===== src/rtl/nfc_ecc_fix.sv =====
// ECC correction applier: pops decoded error locations and flips the addressed
// bits in the page buffer with a read-modify-write, then reports count/status.
module nfc_ecc_fix #(
  parameter int ECC_AWID   = 12,
  parameter int BUF_AWID   = 12,
  parameter int BUF_DWID   = 8,
  parameter int SECT_BYTES = 512,
  parameter int MAX_ERR    = 8
) (
  input  logic                clk,
  input  logic                rst,
  input  logic                nfc_ecc_en,
  input  logic                ecc_dec_rdy,
  input  logic [3:0]          ecc_err_num,
  input  logic                ecc_fail,
  input  logic [BUF_AWID-1:0] sect_base,
  output logic                mem_if_rd,
  input  logic [ECC_AWID-1:0] mem_dec_addr,
  output logic                buf_rd,
  output logic                buf_wr,
  output logic [BUF_AWID-1:0] buf_addr,
  output logic [BUF_DWID-1:0] buf_wdat,
  input  logic [BUF_DWID-1:0] buf_rdat,
  output logic                cor_busy,
  output logic                cor_done,
  output logic                cor_fail,
  output logic [3:0]          cor_cnt,
  output logic [3:0]          cor_skip
);

  localparam int OFF_W = ECC_AWID - 3;

  localparam logic [2:0] IDLE = 3'd0;
  localparam logic [2:0] POP  = 3'd1;
  localparam logic [2:0] RD   = 3'd2;
  localparam logic [2:0] WAIT = 3'd3;
  localparam logic [2:0] WR   = 3'd4;
  localparam logic [2:0] DONE = 3'd5;

  logic [2:0]          state_reg, state_next;
  logic [3:0]          rem_reg, rem_next;
  logic [BUF_AWID-1:0] base_reg, base_next;
  logic [BUF_AWID-1:0] addr_reg, addr_next;
  logic [2:0]          bit_reg, bit_next;
  logic [BUF_DWID-1:0] data_reg, data_next;
  logic [3:0]          cnt_reg, cnt_next;
  logic [3:0]          skip_reg, skip_next;
  logic                fail_reg, fail_next;

  logic [OFF_W-1:0]    head_off;
  logic                head_oor;
  logic [BUF_AWID-1:0] head_off_ext;
  logic [BUF_DWID-1:0] flip_mask;

  assign head_off = mem_dec_addr[ECC_AWID-1:3];
  assign head_oor = 32'(head_off) >= 32'(SECT_BYTES);

  // Offset is fitted to the buffer address width so the add wraps modulo 2^BUF_AWID.
  generate
    for (genvar gi = 0; gi < BUF_AWID; gi++) begin : g_off_ext
      if (gi < OFF_W) begin : g_bit
        assign head_off_ext[gi] = head_off[gi];
      end else begin : g_zero
        assign head_off_ext[gi] = 1'b0;
      end
    end
  endgenerate

  generate
    for (genvar gi = 0; gi < BUF_DWID; gi++) begin : g_mask
      assign flip_mask[gi] = ({29'd0, bit_reg} == gi);
    end
  endgenerate

  always_comb begin
    state_next = state_reg;
    rem_next   = rem_reg;
    base_next  = base_reg;
    addr_next  = addr_reg;
    bit_next   = bit_reg;
    data_next  = data_reg;
    cnt_next   = cnt_reg;
    skip_next  = skip_reg;
    fail_next  = fail_reg;
    case (state_reg)
      IDLE: begin
        if (ecc_dec_rdy) begin
          rem_next  = ecc_err_num;
          base_next = sect_base;
          cnt_next  = 4'd0;
          skip_next = 4'd0;
          fail_next = 1'b0;
          if (!nfc_ecc_en || ecc_err_num == 4'd0) begin
            state_next = DONE;
          end else if (ecc_fail || ({28'd0, ecc_err_num} > 32'(MAX_ERR))) begin
            fail_next  = 1'b1;
            state_next = DONE;
          end else begin
            state_next = POP;
          end
        end
      end
      POP: begin
        rem_next = rem_reg - 4'd1;
        if (head_oor) begin
          if (skip_reg != 4'hF) begin
            skip_next = skip_reg + 4'd1;
          end
          state_next = (rem_reg > 4'd1) ? POP : DONE;
        end else begin
          addr_next  = base_reg + head_off_ext;
          bit_next   = mem_dec_addr[2:0];
          state_next = RD;
        end
      end
      RD: begin
        state_next = WAIT;
      end
      WAIT: begin
        data_next  = buf_rdat;
        state_next = WR;
      end
      WR: begin
        cnt_next   = cnt_reg + 4'd1;
        state_next = (rem_reg != 4'd0) ? POP : DONE;
      end
      DONE: begin
        state_next = IDLE;
      end
      default: begin
        state_next = IDLE;
      end
    endcase
  end

  always_ff @(posedge clk) begin
    if (rst) begin
      state_reg <= IDLE;
      rem_reg   <= 4'd0;
      base_reg  <= '0;
      addr_reg  <= '0;
      bit_reg   <= 3'd0;
      data_reg  <= '0;
      cnt_reg   <= 4'd0;
      skip_reg  <= 4'd0;
      fail_reg  <= 1'b0;
    end else begin
      state_reg <= state_next;
      rem_reg   <= rem_next;
      base_reg  <= base_next;
      addr_reg  <= addr_next;
      bit_reg   <= bit_next;
      data_reg  <= data_next;
      cnt_reg   <= cnt_next;
      skip_reg  <= skip_next;
      fail_reg  <= fail_next;
    end
  end

  assign mem_if_rd = (state_reg == POP);
  assign buf_rd    = (state_reg == RD);
  assign buf_wr    = (state_reg == WR);
  assign buf_addr  = addr_reg;
  assign buf_wdat  = (state_reg == WR) ? (data_reg ^ flip_mask) : '0;
  assign cor_busy  = (state_reg != IDLE);
  assign cor_done  = (state_reg == DONE);
  assign cor_fail  = fail_reg;
  assign cor_cnt   = cnt_reg;
  assign cor_skip  = skip_reg;

endmodule


===== config.mk =====
export PLATFORM = asap7
export DESIGN_NAME = nfc_ecc_fix
export DESIGN_NICKNAME = d
export VERILOG_FILES = /design/src/rtl/nfc_ecc_fix.sv
export SDC_FILE = /design/constraint.sdc
export NUM_CORES = 1
export LEC_CHECK = 0
export BUFFER_PORTS_ARGS = -buffer_cell BUFx4_ASAP7_75t_R
export CORE_UTILIZATION = 55
export CORNER = BC
export DETAILED_ROUTE_END_ITERATION = 7
export GPL_TIMING_DRIVEN = 0
export MAX_ROUTING_LAYER = M5
export PLACE_DENSITY_LB_ADDON = 0.1
export SYNTH_ARGS = -nofsm -noshare
export SYNTH_HDL_FRONTEND = slang
export SYNTH_SLANG_ARGS = --single-unit

===== constraint.sdc =====
# times in ps, capacitances in fF
create_clock -name clk -period 280 [get_ports clk]
set_input_delay 56 -clock clk [delete_from_list [all_inputs] [get_ports clk]]
set_output_delay 56 -clock clk [all_outputs]
set_load 0.5 [all_outputs]

# After elaboration in Yosys (flattened, before gate mapping)
# Index checks and enable logic that the tools add are counted.
[classes]
reduce_logical = 13
addsub = 3
n_mux = 12
magnitude_cmp = 1
n_eq_ne = 13
bitwise_logic = 1
[op_table]
columns = ["cell", "n"]
rows = [
  ["== test 3 bit (second input constant)", 6],
  ["case mux 4 bit (2 select lines)", 2],
  ["case mux 3 bit (5 select lines)", 1],
  ["adder 12 x 9 -> 12 bit", 1],
  ["== test 3 x 2 -> 1 bit (second input constant)", 4],
  ["two-way mux 3 bit", 4],
  ["two-way mux 4 bit", 2],
  ["two-way mux 8 bit", 1],
  ["bitwise XOR 8 bit", 1],
  ["== test 3 x 1 -> 1 bit (second input constant)", 2],
  ["logical NOT 3 bit", 2],
  ["AND reduction 2 bit", 3],
  ["adder 4 x 1 -> 4 bit (second input constant)", 1],
  ["> comparator 4 bit (second input constant)", 1],
  ["logical NOT 4 bit", 1],
  ["nonzero test 2 bit", 2],
  ["nonzero test 4 bit", 1],
  ["subtractor 4 x 1 -> 4 bit (second input constant)", 1],
  ["nonzero test 3 bit", 1],
  ["logical OR 1 bit", 2],
  ["two-way mux 1 bit", 2],
  ["!= test 2 bit (second input constant)", 1],
  ["logical NOT 1 bit", 1],
]
[word_totals]
word_cells = 51
regBits = 47

# Logic depth before layout (Yosys ltp)
# Gate-level depths: netlist (run 1).
[logic_depth]
word_depth = 6
mapped_depth = 9
ltp_nobuf = 9

# Least setup slack after synthesis (run 1)
# Ideal clock, no wire load.
[synth_path]
path_kind = "input port to flip-flop"
startpoint = "input port mem_dec_addr[3]"
endpoint = "register addr_reg[6], in the netlist buf_addr[6]"
cell_stages = 8
setup_ps = 15.1
arrival_ps = 190.9
path_slack_ps = 74.0
cell_sequence = "AND2x2 > FAx1 > INVx1 > AO221x1 > AND4x1 > OR2x2 > XOR2x1 > AO21x1"
[synth_between]
elab_chain_cells = 1
[synth_lines]
columns = ["item", "line_no", "source"]
rows = [
  ["start: declaration", "18", "input logic [ECC_AWID-1:0] mem_dec_addr,"],
  ["adder 12 x 9 -> 12 bit", "111", "addr_next = base_reg + head_off_ext;"],
  ["end signal: assignment", "151", "addr_reg <= addr_next;"],
  ["end: declaration", "43", "logic [BUF_AWID-1:0] addr_reg, addr_next;"],
]
# No other way between the ends.
# A chain may end at the register's enable or synchronous reset.

# Worst setup path after layout (run 1)
[layout_path]
startpoint = "register state_reg[0]"
endpoint = "output port mem_if_rd"
[layout_between]
elab_chain_cells = 1
[layout_lines]
columns = ["item", "line_no", "source"]
rows = [
  ["start: declaration", "40", "logic [2:0] state_reg, state_next;"],
  ["start signal: assignment", "148", "state_reg <= state_next;"],
  ["== test 3 x 1 -> 1 bit", "160", "assign mem_if_rd = (state_reg == POP);"],
  ["end: declaration", "17", "output logic mem_if_rd,"],
]
# No other way between the ends.

==> results of run 1 <==
cells in the final DEF (no fill, tap or decap), types with 4 or more instances in the layout:
cell	count
TIELOx1	4
NAND2x1	35
AO21x1	11
OR3x1	18
XNOR2x2	11
OA211x2	34
OA21x2	11
AND3x1	10
BUFx2	22
BUFx3	5
AND2x2	23
OR2x2	17
INVx1	45
BUFx4	70
DFFHQNx1	46
XOR2x2	6
NOR2x1	8
worst max-delay path, delay by kind of cell, from the launching register on:
family	cells	cell delay [ps]
simple gates	1	30
flops	1	39
buf+inv	5	103
cells by family (layout without fill, tap and decap cells):
group,Yosys count,after routing,synth area share [%]
and+or+nand+nor,121,121,26.16
AOI/OAI and AO/OA,77,77,22.14
buffers and inverters,68,148,9.027
DFF,47,47,33.15
xor gates and xnor gates,21,21,8.286
adders and majority gates,3,3,1.128
other,1,4,0.1058
what timing repair did:
item / in CTS / in global routing
setup buffers: 2 / 0
gates resized for setup: 1 / 0
endpoints found under the setup margin: 1 / 0
routing by layer:
| layer | GRT usage [%] | wire, um | vias to the layer above |
|---|---|---|---|
| M1 | - | - | 1283 |
| M2 | 20.00 | 332 | 1614 |
| M3 | 17.97 | 369 | 165 |
| M4 | 3.137 | 79 | 45 |
| M5 | 2.438 | 31 | 0 |
| M6 | - | 0 | 0 |
| M7 | - | 0 | - |
worst paths after layout:
kind                                   from  depth (start not counted)                         to
setup / recovery  state_reg[0]$_SDFFE_PP0P_                          6                  mem_if_rd
hold / removal               ecc_err_num[2]                          3    rem_reg[2]$_SDFFE_PP0P_
setup reg to reg   base_reg[0]$_SDFFE_PP0P_                          9  buf_addr[10]$_SDFFE_PP0P_
hold reg to reg     cor_cnt[2]$_SDFFE_PP0P_                          1    cor_cnt[2]$_SDFFE_PP0P_
area by class of cell:
type / instances / area (um^2) / share of cell area [%]
inverter: 47 / 2.085 / 4.056
clock buffer: 7 / 0.7144 / 1.390
buffer: 21 / 1.648 / 3.205
timing repair buffer: 72 / 7.319 / 14.24
multi-input combinational: 222 / 23.87 / 46.43
sequential: 47 / 13.72 / 26.69
tap: 62 / 1.808 / 3.517
clock inverter: 1 / 0.07290 / 0.1418
tie: 4 / 0.1750 / 0.3403
metrics by stage:
stage               util, %  hold WS (ps)  cells  total power [mW]
floorplan                 -         37.56    341            0.6659
global placement      69.74         38.93    473            0.7533
detailed placement    69.74         39.24    473            0.7568
CTS                   71.09         32.54    483            0.8969
global route          71.09         31.72    483            0.9248
finish                71.09         33.61    483            0.8961
synthesized netlist by cell type (6+ instances only):
cell	instances	area [um^2]
AND3x1	10	0.8748
NAND2x1	35	3.062
OA211x2	34	3.966
OR2x2	17	1.487
AND2x2	23	2.012
AO21x1	11	0.9623
OR3x1	18	1.575
DFFHQNx1	47	13.71
OA21x2	11	1.123
INVx1	45	1.968
XOR2x2	6	0.9623
XNOR2x2	11	1.764
NOR2x1	8	0.6998
BUFx2	17	1.239
power by group through the flow:
stage	logic (mW)	clock network, mW	registers [mW]
after floorplan	0.307	0	0.359
after global placement	0.391	0	0.363
after detailed placement	0.394	0	0.363
after CTS	0.400	0.146	0.351
after global routing	0.417	0.154	0.354
final	0.400	0.145	0.351
==> metrics.csv, run 1 <==
stage,metric,value,unit
pwr,clkPwrFrac,16.2,%
yosys,syn-cell-area,41.35,um^2
detailed_routing,drt-total-wl,812,um
pwr,seqPwrFrac,39.2,%
pwr,p_int,0.6042,mW
pwr,p_leak,34.99,nW
yosys,yosysUniqueCellTypes,39,
floorplan,start_util,57.18,%
timing,fmax,3658,MHz
floorplan,die_h,10.67,um
yosys,avgSynthCellArea,0.1223,um^2
cts,clkTransAtPathRegs,33,ps
placed_design,gp_congestion,0.5797,
global_routing,overflow,0,
pwr,power_frac_comb,44.6,%
yosys,synthFlopType,DFFHQNx1,
timing,relSlewSlack,85.52,%
detailed_routing,viasPerCell,6.433,
timing,period_share,97.64,%
pwr,power.density,17430,nW/um^2
placed_design,pre_cts_ws,44.54,ps
floorplan,core_area,72.32,um^2
cts,cts_hold_buf,0,
timing,finClkSkew,4.370,ps
worst_setup_path,arrival,217,ps
worst_setup_path,slowest_delay,39,ps
yosys,yosys_warnings,1,
placed_design,postPlaceCellArea,50.43,um^2
detailed_routing,first_pass_iters,4,
worst_setup_path,path_class,reg2out,
run,cap_violations,0,
worst_setup_path,path_cells,"BUFx3, OR3x1, INVx2, BUFx3, BUFx3, BUFx4",
timing,drv_slew,0,
pwr,power_switching,0.2919,mW
worst_setup_path,path_max_fanout,10,
worst_setup_path,crit_top_cell,BUFx3,
layout,stdcell_area,51.41,um^2
detailed_routing,final_antenna_net_count,0,
timing,min_period,273.4,ps
global_routing,grt_pass1_wl,1.328,mm
yosys,synth_cells,338,
timing,worst_pin_slew,46.33,ps
detailed_routing,route.detailed.drc,0,
global_routing,grt_max_degree,15,
worst_setup_path,crit_path_top_delay_cell,DFFHQNx1,
timing,rsz0062_at_grt,no,
worst_setup_path,cp-end-kind,primary output,
layout,fill_cells,393,
detailed_routing,drt-wirelength-per-cell,1.681,um
global_routing,grt_pass1_vias,2973,
timing,fin_tns_setup,0,ps
cts,clk_latency,42,ps
layout,n_antenna_cell,0,
cts,cts_buffers,5,
yosys,synth-seq-cells,47,
layout,drive_above_1_share,50.83,%
global_routing,grt_usage,11.66,%
outcome,status,"finished, final reports clean",
yosys,yosysSeqAreaShare,33.15,%
layout,area_growth,24.33,%
layout,fin_nets,462,
worst_setup_path,worstPathRequired,224,ps
hold_path,hold_class,in2reg,
detailed_routing,drt_iter0_markers,40,
detailed_routing,vias,3107,
placed_design,dp_hpwl,642.7,um
cts,cts_root_buffer,BUFx2,
timing,setup_violations,0,
floorplan,design.die.area,113.8,um^2
worst_setup_path,start_kind,register,
yosys,async_flop_share,0,%
cts,tritoncts,built,
timing,finalHoldViolCount,0,
cts,clockBufferDepth,2,
cts,h-tree-depth,2,
placed_design,io_buffer_count,70,
floorplan,io-pin-count,75,
floorplan,rows,31,
floorplan,chipWidth,10.67,um
cts,cts_sinks,47,
pwr,sw_frac_of_total,32.57,%
pwr,vdd_drop_max,5.363,mV
worst_setup_path,r2r_slack,68,ps
timing,worst_slack,6.619,ps
Power figures use the tool's default switching activity.
==> run 2, diff against run 1 <==
--- a/config.mk
+++ b/config.mk
@@ -12,6 +12,7 @@
 export GPL_TIMING_DRIVEN = 0
 export MAX_ROUTING_LAYER = M5
 export PLACE_DENSITY_LB_ADDON = 0.1
+export SETUP_SLACK_MARGIN = 10.0
 export SYNTH_ARGS = -nofsm -noshare
 export SYNTH_HDL_FRONTEND = slang
 export SYNTH_SLANG_ARGS = --single-unit
==> run 2 against run 1 <==
Worst setup slack improved by 14 ps. Hold slack improved by 0.28 ps. Flip-flop and latch count did not move. Largest power group unchanged. Clock skew fell by 0.092 ps. Non-clock buffer count did not move. Global-route usage barely moved. Via count barely moved.
==> metrics.csv, run 2 (synthesis gave the netlist of run 1 again) <==
stage,metric,value,unit
outcome,status,"finished, final reports clean",
worst_setup_path,worstPathRequired,224,ps
worst_setup_path,slowest_delay,39,ps
timing,finClkSkew,4.278,ps
timing,setup_violations,0,
cts,cts_hold_buf,0,
floorplan,start_util,57.18,%
hold_path,min_from,ecc_err_num[2],
pwr,p_int,0.6063,mW
timing,hold-worst-slack,33.89,ps
run,cap_violations,0,
detailed_routing,viasPerCell,6.431,
detailed_routing,drt-wirelength-per-cell,1.673,um
global_routing,grt_usage,11.65,%
layout,final_core_util,71.25,%
pwr,sw_frac_of_total,32.54,%
worst_setup_path,cp.buffers_inverters,5,
placed_design,gp_congestion,0.5797,
timing,min_period,259.5,ps
worst_setup_path,path_cells,"BUFx3, OR3x2, INVx2, BUFx4f, BUFx6f, BUFx4",
layout,fin_nets,462,
pwr,power.density,17440,nW/um^2
timing,fmax,3853,MHz
layout,area_growth,24.61,%
timing,worst_pin_slew,44.43,ps
timing,rsz0062_at_grt,no,
layout,drive_above_1_share,51.31,%
timing,relSlewSlack,86.12,%
timing,fin_tns_setup,0,ps
detailed_routing,drt-total-wl,808,um
cts,h-tree-depth,2,
hold_path,hold_class,in2reg,
global_routing,overflow,0,
worst_setup_path,startpoint,state_reg[0]$_SDFFE_PP0P_,
worst_setup_path,start_kind,register,
detailed_routing,route.detailed.drc,0,
worst_setup_path,path_max_fanout,10,
pwr,power_frac_comb,44.7,%
worst_setup_path,path_class,reg2out,
detailed_routing,m4WireLength,88,um
pwr,p_leak,35.15,nW
detailed_routing,drt_iter0_markers,48,
cts,cts_root_buffer,BUFx2,
global_routing,grt_pass1_vias,2970,
placed_design,postPlaceCellArea,50.43,um^2
layout,final_common_cell,BUFx4,
pwr,seqPwrFrac,39.1,%
detailed_routing,m2_length,325,um
floorplan,design.die.area,113.8,um^2
layout,mostFrequentLayoutCells,"70 x BUFx4, 46 x DFFHQNx1, 44 x INVx1",
worst_setup_path,regToRegStartpoint,base_reg[0]$_SDFFE_PP0P_,
pwr,clkPwrFrac,16.2,%
cts,clkTransAtPathRegs,33,ps
floorplan,core_area,72.32,um^2
placed_design,io_buffer_count,70,
global_routing,grt_max_degree,15,
global_routing,grt_pass1_wl,1.328,mm
cts,clk_latency,42,ps
floorplan,io-pin-count,75,
timing,period_share,92.69,%
worst_setup_path,crit_path_top_delay_cell,DFFHQNx1,
layout,stdcell_area,51.53,um^2
cts,tritoncts,built,
worst_setup_path,cpLargestDelayFamily,buffers and inverters,
detailed_routing,first_pass_iters,4,
worst_setup_path,arrival,204,ps
worst_setup_path,cp-end-kind,primary output,
floorplan,chipWidth,10.67,um
floorplan,die_h,10.67,um
layout,n_antenna_cell,0,
detailed_routing,final_antenna_net_count,0,
pwr,power,0.8988,mW
floorplan,rows,31,
cts,cts_buffers,5,
detailed_routing,vias,3106,
timing,drv_slew,0,
pwr,vdd_drop_max,5.363,mV
pwr,power_switching,0.2925,mW
cts,clockBufferDepth,2,
detailed_routing,wl_m3,363,um
placed_design,dp_hpwl,642.7,um
timing,finalHoldViolCount,0,
cts,cts_sinks,47,
==> run 2: final cells by class <==
class / instances / area [um^2]
tap: 62 / 1.808
clock buffer: 7 / 0.7144
multi-input combinational: 222 / 23.88
sequential: 47 / 13.72
fill: 396 / 20.79
buffer: 21 / 1.735
timing repair buffer: 72 / 7.319
tie: 4 / 0.1750
clock inverter: 1 / 0.07290
inverter: 47 / 2.100
==> run 2: timing repair <==
| item | CTS | global route |
|---|---|---|
| endpoints found under the setup margin | 1 | 9 |
| setup buffers | 2 | 0 |
| gates resized for setup | 2 | 4 |
==> run 2: stage by stage <==
stage | setup WS, ps | instances
floorplan | 74.00 | 341
global placement | 45.55 | 473
detailed placement | 44.54 | 473
CTS | 11.48 | 483
global route | 13.42 | 483
finish | 20.47 | 483
==> run 2: path summary, 6_finish.rpt <==
check | cells after the start | slack [ps] | to
max | 6 | 20 | mem_if_rd
min | 3 | 34 | rem_reg[2]$_SDFFE_PP0P_
max reg2reg | 9 | 69 | buf_addr[10]$_SDFFE_PP0P_
min reg2reg | 1 | 40 | cor_cnt[2]$_SDFFE_PP0P_
==> run 2: worst min-delay path, cell delays in order <==
cell	delay (ps)
BUFx4	17
AOI22x1	8
AOI21x1	7
==> run 2: layer usage <==
metal	part of all wire (%)	up-vias	track usage (%)
M7	0	-	-
M6	0	0	-
M5	3.7	0	2.438
M4	11	42	3.318
M3	45	183	17.88
M2	40	1598	19.90
M1	-	1283	-
==> run 2: power groups by stage <==
stage / combinational (mW) / clock (mW) / sequential, mW
2_1_floorplan: 0.307 / 0 / 0.359
3_3_place_gp: 0.391 / 0 / 0.363
3_5_place_dp: 0.394 / 0 / 0.363
4_1_cts: 0.401 / 0.146 / 0.351
5_1_grt: 0.420 / 0.154 / 0.354
6_report: 0.402 / 0.146 / 0.351
==> run 3, diff against run 2 <==
--- a/config.mk
+++ b/config.mk
@@ -5,14 +5,16 @@
 export SDC_FILE = /design/constraint.sdc
 export NUM_CORES = 1
 export LEC_CHECK = 0
+export ABC_AREA = 1
 export BUFFER_PORTS_ARGS = -buffer_cell BUFx4_ASAP7_75t_R
-export CORE_UTILIZATION = 55
+export CAP_MARGIN = 20
+export CORE_UTILIZATION = 56
 export CORNER = BC
 export DETAILED_ROUTE_END_ITERATION = 7
 export GPL_TIMING_DRIVEN = 0
 export MAX_ROUTING_LAYER = M5
 export PLACE_DENSITY_LB_ADDON = 0.1
-export SETUP_SLACK_MARGIN = 10.0
+export SETUP_SLACK_MARGIN = 5.0
 export SYNTH_ARGS = -nofsm -noshare
 export SYNTH_HDL_FRONTEND = slang
 export SYNTH_SLANG_ARGS = --single-unit
==> run 3 against run 2 <==
Synthesized area up 7.7%. Flip-flop and latch count unchanged. Register-to-register slack improved by 14 ps. Sequential share of layout area fell by 1.4 points. Routed wire length rose by 8.3%. Clock power down 12%. Power increased by 7.6%. Critical endpoint is now buf_wdat[1]. Largest power group unchanged.
==> metrics.csv, run 3 <==
stage,metric,value,unit
placed_design,dp_hpwl,695.2,um
run,cap_violations,0,
cts,cts_resized,0,
layout,fin_nets,501,
layout,fill_cells,443,
pwr,power.density,17830,nW/um^2
timing,relSlewSlack,85.08,%
global_routing,overflow,0,
detailed_routing,first_pass_iters,2,
layout,final_core_util,70.87,%
cts,clk_latency,42,ps
yosys,async_flop_share,0,%
detailed_routing,drt-total-wl,875,um
cts,cts_buffers,5,
yosys,syn-cell-area,44.51,um^2
detailed_routing,drt_iter0_markers,35,
timing,finClkSkew,4.478,ps
yosys,synth.most_common_cell,INVx1,
floorplan,chipWidth,10.92,um
cts,clockBufferDepth,2,
worst_setup_path,arrival,209,ps
floorplan,rows,32,
cts,tritoncts,built,
yosys,synth_top_area_share,30.79,%
yosys,synth_cells,380,
yosys,yosysSeqAreaShare,30.79,%
yosys,synthFlopType,DFFHQNx1,
outcome,status,"finished, final reports clean",
yosys,yosys_warnings,1,
detailed_routing,viasPerCell,6.393,
layout,n_antenna_cell,0,
global_routing,grt_max_degree,14,
floorplan,die_h,10.92,um
placed_design,dp.cells,516,
global_routing,grt_pass1_wl,1.424,mm
worst_setup_path,start_kind,register,
yosys,synth-seq-cells,47,
detailed_routing,drt-wirelength-per-cell,1.670,um
hold_path,hold_class,in2reg,
timing,fmax,3776,MHz
placed_design,postPlaceCellArea,53.55,um^2
cts,cts_root_buffer,BUFx2,
cts,postCtsSetupBuffers,0,
layout,multi_input_area,25.94,um^2
worst_setup_path,path_class,reg2out,
cts,cts_hold_buf,0,
pwr,power,0.9668,mW
timing,setup_violations,0,
timing,finalHoldViolCount,0,
cts,clkTransAtPathRegs,32,ps
layout,area_growth,21.81,%
detailed_routing,route.detailed.drc,0,
worst_setup_path,worstPathRequired,224,ps
yosys,yosysTopAreaCell,DFFHQNx1,
yosys,netlist_top_cells_area,"DFFHQNx1 31%, OA21x2 12%, AOI21x1 6.8%",
placed_design,io_buffer_count,69,
yosys,yosys-top-cells-count,"62 x INVx1, 52 x OA21x2, 47 x DFFHQNx1",
layout,instances_no_fill,524,
layout,final_common_cell,BUFx4,
pwr,p_leak,35.45,nW
worst_setup_path,path_max_fanout,8,
yosys,avgSynthCellArea,0.1171,um^2
cts,cts_sinks,47,
floorplan,io-pin-count,75,
worst_setup_path,cp-end-kind,primary output,
cts,h-tree-depth,2,
detailed_routing,vias,3350,
yosys,yosysUniqueCellTypes,33,
pwr,vdd_drop_max,3.928,mV
layout,regArea,13.71,um^2
placed_design,gp_congestion,0.5959,
timing,fin_tns_setup,0,ps
layout,mostFrequentLayoutCells,"69 x BUFx4, 62 x INVx1, 52 x OA21x2",
timing,rsz0062_at_grt,no,
timing,min_period,264.9,ps
floorplan,design.die.area,119.1,um^2
layout,drive_above_1_share,43.48,%
floorplan,start_util,58.17,%
global_routing,grt_usage,11.90,%
floorplan,core_area,76.52,um^2
timing,worst_pin_slew,47.74,ps
timing,period_share,94.59,%
timing,drv_slew,0,
layout,stdcell_area,54.22,um^2
global_routing,grt_pass1_vias,3135,
detailed_routing,final_antenna_net_count,0,
run 3: cell count changes after synthesis, sizes merged, moves of 16 or more:
cell / previous run / this run
AND2: 24 / 5
OA21: 11 / 52
INV: 47 / 71
NOR2: 8 / 26
OA211: 34 / 11
OR3: 18 / 2
AOI21: 3 / 26
run 3: layout make-up:
cell class	count	area share (%)
Sequential cell	47	25.28
Tap cell	64	3.442
Clock buffer	8	1.237
Timing Repair Buffer	69	12.99
Multi-Input combinational cell	242	47.84
Buffer	19	2.850
Inverter	71	6.050
Tie cell	4	0.3227
run 3: logic make-up (layout without fill, tap and decap cells):
kind of cell	Yosys count	after routing	share of synthesized area [%]
AO/OA/AOI/OAI	123	123	29.38
AND/OR/NAND/NOR	99	99	21.52
buffers and inverters	90	167	10.84
flip-flops	47	47	30.79
XOR/XNOR	19	19	6.911
adder cells (fa/ha/maj)	1	1	0.4586
other	1	4	0.09826
run 3: path summary, 6_finish.rpt:
kind	cells past startpoint	slack, ps	end	startpoint
setup / recovery	7	15	buf_wdat[1]	state_reg[2]$_SDFFE_PP0P_
setup reg to reg	8	83	buf_addr[6]$_SDFFE_PP0P_	base_reg[0]$_SDFFE_PP0P_
hold reg to reg	2	45	buf_addr[11]$_SDFFE_PP0P_	base_reg[11]$_SDFFE_PP0P_
hold / removal	2	28	rem_reg[1]$_SDFFE_PP0P_	rst
run 3: per-stage QoR:
| step | hold slack, ps | setup WS [ps] |
|---|---|---|
| after CTS | 28.20 | 16.68 |
| after detailed placement | 44.08 | 51.52 |
| after global routing | 27.80 | 7.371 |
| after floorplan | 42.30 | 77.84 |
| after global placement | 44.56 | 52.58 |
| final | 28.26 | 15.14 |
run 3: routing by layer:
| metal | global-route usage, % | vias up | routed length, um |
|---|---|---|---|
| M5 | 2.465 | 0 | 30 |
| M7 | - | - | 0 |
| M4 | 2.340 | 38 | 83 |
| M6 | - | 0 | 0 |
| M2 | 23.87 | 1752 | 386 |
| M3 | 16.13 | 190 | 375 |
| M1 | - | 1370 | - |
run 3: power by group:
group          total (mW)  switching (mW)  internal (mW)
Sequential          0.370          0.0397          0.330
Clock               0.129          0.0832         0.0460
Combinational       0.468           0.232          0.236
run 3: critical path, stage by stage (launching register included):
cell and delay, ps:
DFFHQNx1 50, INVx1 18, AND3x1 22, BUFx4f 16, INVx3 13, AOI21x1 12, OA21x2 16, BUFx4 16
